--- config.mk ---
export PLATFORM = ihp-sg13g2
export DESIGN_NAME = mem_access
export DESIGN_NICKNAME = d
export VERILOG_FILES = /design/src/rtl/mem_access_pkg.sv /design/src/rtl/mem_access.sv
export SDC_FILE = /design/constraint.sdc
export NUM_CORES = 1
export LEC_CHECK = 0
export ABC_AREA = 0
export BUFFER_PORTS_ARGS = -buffer_cell sg13g2_buf_2
export CORE_MARGIN = 22
export CORE_UTILIZATION = 45
export CTS_CLUSTER_SIZE = 8
export DETAILED_ROUTE_END_ITERATION = 12
export PLACE_DENSITY = 0.78
export SLEW_MARGIN = 30
export SYNTH_ARGS = -nofsm -noshare
export SYNTH_HDL_FRONTEND = slang
export SYNTH_SLANG_ARGS = --single-unit
--- constraint.sdc ---
create_clock -name clk -period 1.21 [get_ports clk]
set_input_delay 0.0605 -clock clk [delete_from_list [all_inputs] [get_ports clk]]
set_output_delay 0.0605 -clock clk [all_outputs]
set_load 0.05 [all_outputs]
--- src/rtl/mem_access_pkg.sv ---
// Shared definitions for the memory-access stage: state encodings,
// alignment mask and the instruction classification used at accept.
package mem_access_pkg;

  localparam int DATA_W = 32;
  localparam int REG_W  = 5;

  // Low address bits that must be zero for a word access.
  localparam logic [1:0] WORD_ALIGN_MASK = 2'b11;

  typedef enum logic {
    MEM_IDLE = 1'b0,
    MEM_REQ  = 1'b1
  } mem_state_e;

  // What an accepted instruction turns into in this stage.
  typedef enum logic [1:0] {
    I_PASS  = 2'd0,   // no memory access, forward ALU result
    I_LOAD  = 2'd1,   // aligned LW
    I_STORE = 2'd2,   // aligned SW
    I_BAD   = 2'd3    // misaligned, or both load and store asserted
  } mem_op_e;

  function automatic logic is_word_aligned(input logic [DATA_W-1:0] addr);
    return (addr[1:0] & WORD_ALIGN_MASK) == 2'b00;
  endfunction

  function automatic mem_op_e classify_op(input logic              load,
                                          input logic              store,
                                          input logic [DATA_W-1:0] addr);
    mem_op_e op;
    if (!load && !store)              op = I_PASS;
    else if (load && store)           op = I_BAD;
    else if (!is_word_aligned(addr))  op = I_BAD;
    else if (load)                    op = I_LOAD;
    else                              op = I_STORE;
    return op;
  endfunction

endpackage

--- src/rtl/mem_access.sv ---
// Memory-access stage. Accepts one instruction from EXE while idle, runs a
// req/ack transaction for aligned LW/SW, aborts after TIMEOUT unacked
// request cycles, and issues a one-cycle writeback slot for every accepted
// instruction (pass-through, load data, store completion or error).
//
//   state    | meaning
//   ---------+-----------------------------------------------------------
//   MEM_IDLE | no bus activity; accepts in_valid, stall low
//   MEM_REQ  | mem_req held with captured addr/wdata/we; waits for ack
module mem_access
  import mem_access_pkg::*;
#(
  parameter int TIMEOUT = 16
) (
  input  logic              clk,
  input  logic              rst_n,
  input  logic              in_valid,
  input  logic              write_reg,
  input  logic              load_en,
  input  logic              store_en,
  input  logic [DATA_W-1:0] res,
  input  logic [DATA_W-1:0] store_data,
  input  logic [REG_W-1:0]  rd,
  output logic              stall,
  output logic              mem_req,
  output logic              mem_we,
  output logic [DATA_W-1:0] mem_addr,
  output logic [DATA_W-1:0] mem_wdata,
  input  logic [DATA_W-1:0] mem_rdata,
  input  logic              mem_ack,
  output logic              wb_valid,
  output logic              wb_en,
  output logic [REG_W-1:0]  wb_rd,
  output logic [DATA_W-1:0] wb_data,
  output logic              err
);

  localparam int CNT_W = $clog2(TIMEOUT + 1);
  localparam logic [CNT_W-1:0] CNT_LIMIT = CNT_W'(TIMEOUT);

  mem_state_e        state;
  mem_state_e        state_nxt;
  logic [CNT_W-1:0]  cnt;
  logic [CNT_W-1:0]  cnt_inc;
  logic [DATA_W-1:0] addr_q;
  logic [DATA_W-1:0] wdata_q;
  logic              we_q;
  logic [REG_W-1:0]  rd_q;
  mem_op_e           op;
  logic              accept;
  logic              req_ack;
  logic              req_tout;

  // Classify the incoming instruction and decode transaction endings.
  always_comb begin
    op       = classify_op(load_en, store_en, res);
    accept   = (state == MEM_IDLE) && in_valid;
    cnt_inc  = cnt + CNT_W'(1);
    req_ack  = (state == MEM_REQ) && mem_ack;
    // An ack in the final allowed cycle takes priority over the abort.
    req_tout = (state == MEM_REQ) && !mem_ack && (cnt_inc == CNT_LIMIT);
  end

  // State register.
  always_ff @(posedge clk) begin
    if (!rst_n) state <= MEM_IDLE;
    else        state <= state_nxt;
  end

  // Next-state logic.
  always_comb begin
    state_nxt = state;
    case (state)
      MEM_IDLE: if (accept && (op == I_LOAD || op == I_STORE)) state_nxt = MEM_REQ;
      MEM_REQ:  if (req_ack || req_tout)                        state_nxt = MEM_IDLE;
      default:  state_nxt = MEM_IDLE;
    endcase
  end

  // Count unacked request cycles; restarts at zero for every transaction.
  always_ff @(posedge clk) begin
    if (!rst_n) begin
      cnt <= '0;
    end else if (state == MEM_REQ && state_nxt == MEM_REQ) begin
      cnt <= cnt_inc;
    end else begin
      cnt <= '0;
    end
  end

  // Capture the accepted instruction so the bus sees stable values.
  always_ff @(posedge clk) begin
    if (!rst_n) begin
      addr_q  <= '0;
      wdata_q <= '0;
      we_q    <= 1'b0;
      rd_q    <= '0;
    end else if (accept) begin
      addr_q  <= res;
      wdata_q <= store_data;
      we_q    <= store_en;
      rd_q    <= rd;
    end
  end

  // Writeback and error pulses, registered so they appear one edge after
  // the deciding event.
  always_ff @(posedge clk) begin
    if (!rst_n) begin
      wb_valid <= 1'b0;
      wb_en    <= 1'b0;
      wb_rd    <= '0;
      wb_data  <= '0;
      err      <= 1'b0;
    end else begin
      wb_valid <= 1'b0;
      wb_en    <= 1'b0;
      err      <= 1'b0;
      if (accept && op == I_PASS) begin
        wb_valid <= 1'b1;
        wb_en    <= write_reg && (rd != '0);
        wb_rd    <= rd;
        wb_data  <= res;
      end else if (accept && op == I_BAD) begin
        wb_valid <= 1'b1;
        err      <= 1'b1;
        wb_rd    <= rd;
        wb_data  <= '0;
      end else if (req_ack) begin
        wb_valid <= 1'b1;
        wb_en    <= !we_q && (rd_q != '0);
        wb_rd    <= rd_q;
        wb_data  <= we_q ? '0 : mem_rdata;
      end else if (req_tout) begin
        wb_valid <= 1'b1;
        err      <= 1'b1;
        wb_rd    <= rd_q;
        wb_data  <= '0;
      end
    end
  end

  // Bus and stall outputs follow the state; bus fields are zero when idle.
  always_comb begin
    stall     = (state != MEM_IDLE);
    mem_req   = (state == MEM_REQ);
    mem_we    = mem_req && we_q;
    mem_addr  = mem_req ? addr_q  : '0;
    mem_wdata = mem_req ? wdata_q : '0;
  end

endmodule

==> impl_results.md, run 1 <==
* Vias at about 6500
* Final setup violation count at 0
* Taps Inserted at 0
* DIE HEIGHT at 194 um
* Post-Route WL at 32500 um
* CTS buffer count at 49
* Final RePlAce weighted congestion at between 0.5 and 0.6
* R2r startpoint: mem_req$_SDFF_PN0_
* Area grow syn2layout at 67.5%
* Critical path capture point type: flip-flop
* Reg area at 5680 um^2
* CP required at between 1 and 1.5 ns
* Post-synthesis cell area at between 10000 and 15000 um^2
* Cell variety after synth at 25
* Peak Freq at 839 MHz
* Crit-path max FO at 8
* Worst-path clk slew at around 0.03 ns
* Initial antenna violation count at 0
* Crit path DAT at about 1.4 ns
* Pre-antenna DRT Iters at 5
* Root Buffer Master: buf_8
* CP Class: flip-flop to flip-flop
* Worst r2r dst: wb_data[11]$_SDFFE_PN0P_
* Post-route DRC at 0
* Endpoint, Worst Hold: rd_q[3]$_SDFFE_PN0P_
* Total die area at 37600 um^2
* Worst Reg-to-Reg Cells at 6
* Rel. slew slack at 0.878
* Antenna-violating nets left at 0
* Ratio of cells with drive above 1 in the final layout at 0.279
* Inserted Diodes at 0
* DP Area at between 10000 and 15000 um^2
* YS warnings at 1
* Global-route wire length before repair at between 40000 and 50000 um
* Final Hold Fails at 0
* Final min period at around 1.2 ns
* DR iter-0 viols at between 400 and 500
* CTS tree: done
* All-Layer GR Usage at 0.113
* Fin. max-slew vios at 0
* Synthesized area per cell at about 17 um^2
* Starting Density at 0.458
* Buffers on Ports at 214
* Peak VDD IR at about 0.065 V
* WHS Path Cells at 4
* CTS Sinks at 116
* Io pins at roughly 220
* Area of the multi-input gates at between 3000 and 4000 um^2
* Bufs on Longest Clock Path at 3
* #FFs+latches synth at approximately 120
* Core ar. at between 20000 and 25000 um^2
* Period utilization at 0.985
* Crit-path slowest cell: dfrbpq_2
* Worst reg2reg setup slack at ~0.018 ns
* Row count at 39
* Outcome: finished, violations left
* Max-fanout violation count at 1
* Filler cell count at 844
* P per Cell Area at a little over 700 nW/um^2
* Worst hold path type: input pin to flip-flop
* Cells after Synth at ~610
* PnR worst setup slack at roughly 0.018 ns
* Worst-path cell chain: nand2b_2, a21o_1, and2_1, buf_4, buf_4, a221oi_1
* Largest net degree at the start of global routing at 17
* CP startpoint kind: flip-flop
* Setup WS pre-CTS at roughly 0.0076 ns
* Tightest Pin Transition at a little over 0.3 ns
* RSZ-0062 raised after global routing: yes
* Total grt overflow at 0
* Failing checks: fanout limit
* Vias per cell at between 5 and 6
* Worst hold start: rd[3]
* Final Net Count at ~1200
* Post-route cell area at roughly 17000 um^2
* Leakage at about 500 nW
* DP HPWL at between 20000 and 25000 um
* CP dominant cell by count: buf_4
* Clock Skew at 0.00783 ns
* Worst-skew pair later-pin latency at ~0.36 ns
* Worst path max stage delay at about 0.2 ns
* # Max-Cap Violations at 0
* Sequential element share of the synthesized area at 0.561
* Vias in the first global route at between 6000 and 7000
* Die X at slightly below 200 um
* Wire length per cell at around 29 um
* H-tree levels at 5
flip-flops by register name, summed over array words and instances (netlist names):
name	count
wdata_q	32
err	1
we_q	1
wb_rd	5
rd_q	5
mem_req	1
wb_en	1
wb_data	32
cnt	5
wb_valid	1
addr_q	32
stage by stage:
step	hold slack, ns	power, W	utilization	setup TNS [ns]	cells
finish	0.0369	0.0123	0.768	0	1135
global route	0.0369	0.0126	0.768	-0.126	1135
CTS	0.0201	0.0122	0.759	0	1131
detailed placement	0.232	0.00649	0.599	0	967
global placement	0.229	0.00647	0.599	0	967
floorplan	0.166	0.00611	-	-0.287	721
cells in the mapped netlist:
library cell / n / area [um^2]
buf_8: 2 / 47.2
nand2b_1: 3 / 27.2
xnor2_1: 2 / 29.0
o21ai_1: 4 / 36.3
a221oi_1: 37 / 537
nand4_1: 2 / 21.8
buf_1: 44 / 319
xor2_1: 3 / 43.5
buf_2: 4 / 36.3
nand2_1: 134 / 973
inv_1: 2 / 10.9
or4_1: 1 / 14.5
tiehi: 1 / 7.26
nor2b_1: 3 / 27.2
a22oi_1: 37 / 401
nor2_2: 2 / 21.8
a21o_1: 6 / 76.2
or2_1: 1 / 9.07
buf_4: 8 / 116
nor4_1: 1 / 10.9
nor2_1: 43 / 312
dfrbpq_1: 116 / 5680
a21oi_1: 67 / 608
nand3_1: 3 / 27.2
and2_1: 80 / 726
how the worst max path moves through the flow:
stage	startpoint	to	cells after the start
after floorplan	mem_req$_SDFF_PN0_	wb_data[16]$_SDFFE_PN0P_	9
after global placement	mem_req$_SDFF_PN0_	wb_data[0]$_SDFFE_PN0P_	6
after detailed placement	mem_req$_SDFF_PN0_	wb_data[17]$_SDFFE_PN0P_	6
after CTS	mem_req$_SDFF_PN0_	wb_data[7]$_SDFFE_PN0P_	6
after global routing	mem_req$_SDFF_PN0_	wb_data[11]$_SDFFE_PN0P_	6
final	mem_req$_SDFF_PN0_	wb_data[11]$_SDFFE_PN0P_	6
worst max-delay path: cells and delay by family, from the launching register on:
family | cells | cell delay, ns
simple gates | 2 | 0.27
compound gates | 2 | 0.35
flops | 1 | 0.20
buf+inv | 2 | 0.19
cells in the final DEF (no fill, tap or decap), types with 2 or more instances in the layout:
| master | count |
|---|---|
| a21o_1 | 6 |
| nor2_2 | 3 |
| buf_2 | 205 |
| a22oi_1 | 37 |
| buf_1 | 50 |
| nor2_1 | 42 |
| inv_1 | 14 |
| nand2_1 | 133 |
| xor2_1 | 3 |
| nor2b_1 | 3 |
| nand2b_1 | 2 |
| o21ai_1 | 4 |
| dfrbpq_1 | 115 |
| and2_2 | 2 |
| and2_1 | 78 |
| a21oi_1 | 67 |
| nand3_1 | 3 |
| dlygate4sd3_1 | 101 |
| nand4_1 | 2 |
| a221oi_1 | 37 |
| buf_8 | 62 |
| tiehi | 116 |
| buf_4 | 26 |
| xnor2_1 | 2 |
| buf_16 | 16 |
final cells by class:
cell class                      count  area share
Clock buffer                       50      0.0891
Clock inverter                     12     0.00385
Inverter                            2    0.000642
Multi-Input combinational cell    429       0.231
Sequential cell                   116       0.335
Tie cell                          116      0.0496
Timing Repair Buffer              410       0.290
metal layers:
metal	vias to the layer above	GRT usage	routed length, um
Metal2	3049	0.312	18200
Metal3	307	0.149	11900
Metal1	3105	-	-
Metal4	11	0.0104	2310
Metal5	-	0	56
kinds of logic (layout without fill, tap and decap cells):
group                  Yosys count  in the layout  synth area share
flip-flops                     116            116             0.561
buffers and inverters           60            474            0.0523
other                            1            116          0.000717
AO/OA/AOI/OAI                  151            151             0.164
AND/OR/NAND/NOR                273            273             0.214
XOR/XNOR                         5              5           0.00717
repair_timing:
action	CTS	global route
gates resized for setup	49	34
endpoints found under the hold margin	105	0
hold buffers	101	0
pin swaps	0	7
endpoints found under the setup margin	58	88
setup buffers	1	4
where the power goes:
| part | switching, W | total, W | internal [W] |
|---|---|---|---|
| clock | 0.00157 | 0.00552 | 0.00395 |
| sequential | 0.0000827 | 0.00555 | 0.00547 |
| combinational | 0.000657 | 0.00119 | 0.000536 |
Note: power is estimated with default switching activity, not from simulation.
==> run 2: changes to the inputs <==
- CTS_BUF_LIST: unset -> sg13g2_buf_4
==> impl_results.md, run 2 (synthesis results as in run 1) <==
* # Max-Cap Violations at 0
* Final Non-Filler Cells at around 1100
* CP startpoint kind: flip-flop
* Buffers on Ports at approximately 210
* Bufs on Longest Clock Path at 3
* Hold slack at 0.0360 ns
* Vias at around 6300
* Dpl cells at about 970
* Total die area at between 30000 and 40000 um^2
* Rel. slew slack at 0.869
* DP HPWL at 21500 um
* Final setup violation count at 0
* Worst hold path type: input pin to flip-flop
* Final Power at 0.00938 W
* Tightest Pin Transition at between 0.3 and 0.4 ns
* Taps Inserted at 0
* P per Cell Area at between 500 and 600 nW/um^2
* Die X at 194 um
* Outcome: finished, violations left
* Crit path DAT at 1.38 ns
* Antenna-violating nets left at 0
* Post-Route WL at 31700 um
* Clock Skew at 0.0130 ns
* CP Class: flip-flop to flip-flop
* H-tree levels at 5
* Starting Density at 0.458
* CTS tree: done
* Area grow syn2layout at 62.0%
* Final min period at approximately 1.2 ns
* Final Hold Fails at 0
* Period utilization at 0.961
* Worst-skew pair later-pin latency at between 0.3 and 0.4 ns
* Root Buffer Master: buf_4
* CP required at 1.42 ns
* CTS buffer count at 49
* Row count at 39
* Ratio of cells with drive above 1 in the final layout at 0.285
* Final RePlAce weighted congestion at ~0.53
* Largest net degree at the start of global routing at 17
* Peak VDD IR at 0.00802 V
* Leakage at 511 nW
* Core ar. at ~22000 um^2
* Biggest regs: addr_q (32), wb_data (32), wdata_q (32)
* Vias per cell at between 5 and 6
* Total grt overflow at 0
* Critical path capture point type: flip-flop
* Most frequent cells in the layout: buf_2 (198), nand2_1 (133), tiehi (116)
* Crit-path slowest cell: dfrbpq_2
* Io pins at approximately 220
* Area of the multi-input gates at slightly below 4000 um^2
* Reg area at around 5700 um^2
* CP dominant cell by count: buf_4
* All-Layer GR Usage at 0.110
* Worst path max stage delay at approximately 0.22 ns
* RSZ-0062 raised after global routing: yes
* Pre-antenna DRT Iters at 5
* Final Net Count at approximately 1200
* Filler cell count at approximately 910
* Vias in the first global route at around 6400
* Wire length per cell at ~28 um
* Inserted Diodes at 0
* Crit-path max FO at 8
* DR iter-0 viols at between 400 and 500
* Worst-path clk slew at around 0.040 ns
* DIE HEIGHT at roughly 190 um
* Failing checks: fanout limit
* Worst-path cell chain: buf_2, nand4_1, and2_1, buf_4, buf_4, a221oi_1
* Global-route wire length before repair at roughly 46000 um
* Max-fanout violation count at 1
* Peak Freq at between 800 and 900 MHz
* Most common cell after layout, fill and taps aside: buf_2
* CTS Sinks at roughly 120
* Post-route DRC at 0
* Fin. max-slew vios at 0
* Initial antenna violation count at 0
run 2: changes by cell type in the layout (fill, tap and decap cells not counted), sizes merged:
cell	before	now
dlygate4sd3	101	104
inv	14	15
run 2: final timing paths:
path	to	startpoint	cells past startpoint	slack, ns
worst max-delay path	wb_data[6]$_SDFFE_PN0P_	mem_req$_SDFF_PN0_	6	0.05
worst min-delay path	rd_q[1]$_SDFFE_PN0P_	rd[1]	4	0.04
worst max register to register	wb_data[6]$_SDFFE_PN0P_	mem_req$_SDFF_PN0_	6	0.05
worst min register to register	cnt[0]$_SDFF_PN0_	cnt[0]$_SDFF_PN0_	1	0.28
run 2: layout make-up:
cell class,count,area share
clock buffers,49,0.0434
clock inverters,13,0.00432
inverters,2,0.000664
multi-input cells,429,0.240
flip-flops and latches,116,0.347
tie cells,116,0.0513
repair buffers,414,0.314
run 2: power breakdown:
part	total, W	switching (W)	internal, W
sequential	0.00553	0.0000804	0.00545
combinational	0.00120	0.000652	0.000546
clock	0.00265	0.00114	0.00151
total	0.00938	0.00187	0.00750
run 2: worst max-delay path: cells and delay by family (launching register included):
kind / cells / cell delay [ns]
simple gates: 2 / 0.32
buf+inv: 3 / 0.30
compound gates: 1 / 0.18
flops: 1 / 0.22
run 2: what timing repair did:
item	4_1_cts	5_1_grt
endpoints found under the setup margin	60	96
endpoints found under the hold margin	108	1
setup buffers	3	3
pin swaps	0	9
hold buffers	103	1
gates resized for setup	57	53
run 2: stage by stage:
step                      TNS [ns]  utilization  setup slack [ns]  area, um^2
after global routing       -0.0536        0.743           -0.0151       16400
after global placement           0        0.599            0.0907       13200
after detailed placement         0        0.599           0.00757       13200
final                            0        0.743            0.0467       16400
after CTS                  -0.0292        0.728          -0.00666       16100
after floorplan             -0.287            -          -0.00986       11000
run 2: layer usage:
layer	GRT usage	up-vias	wire, um
Metal1	-	3118	-
Metal2	0.299	2946	18000
Metal3	0.151	246	11900
Metal4	0.00763	2	1820
Metal5	0	-	5
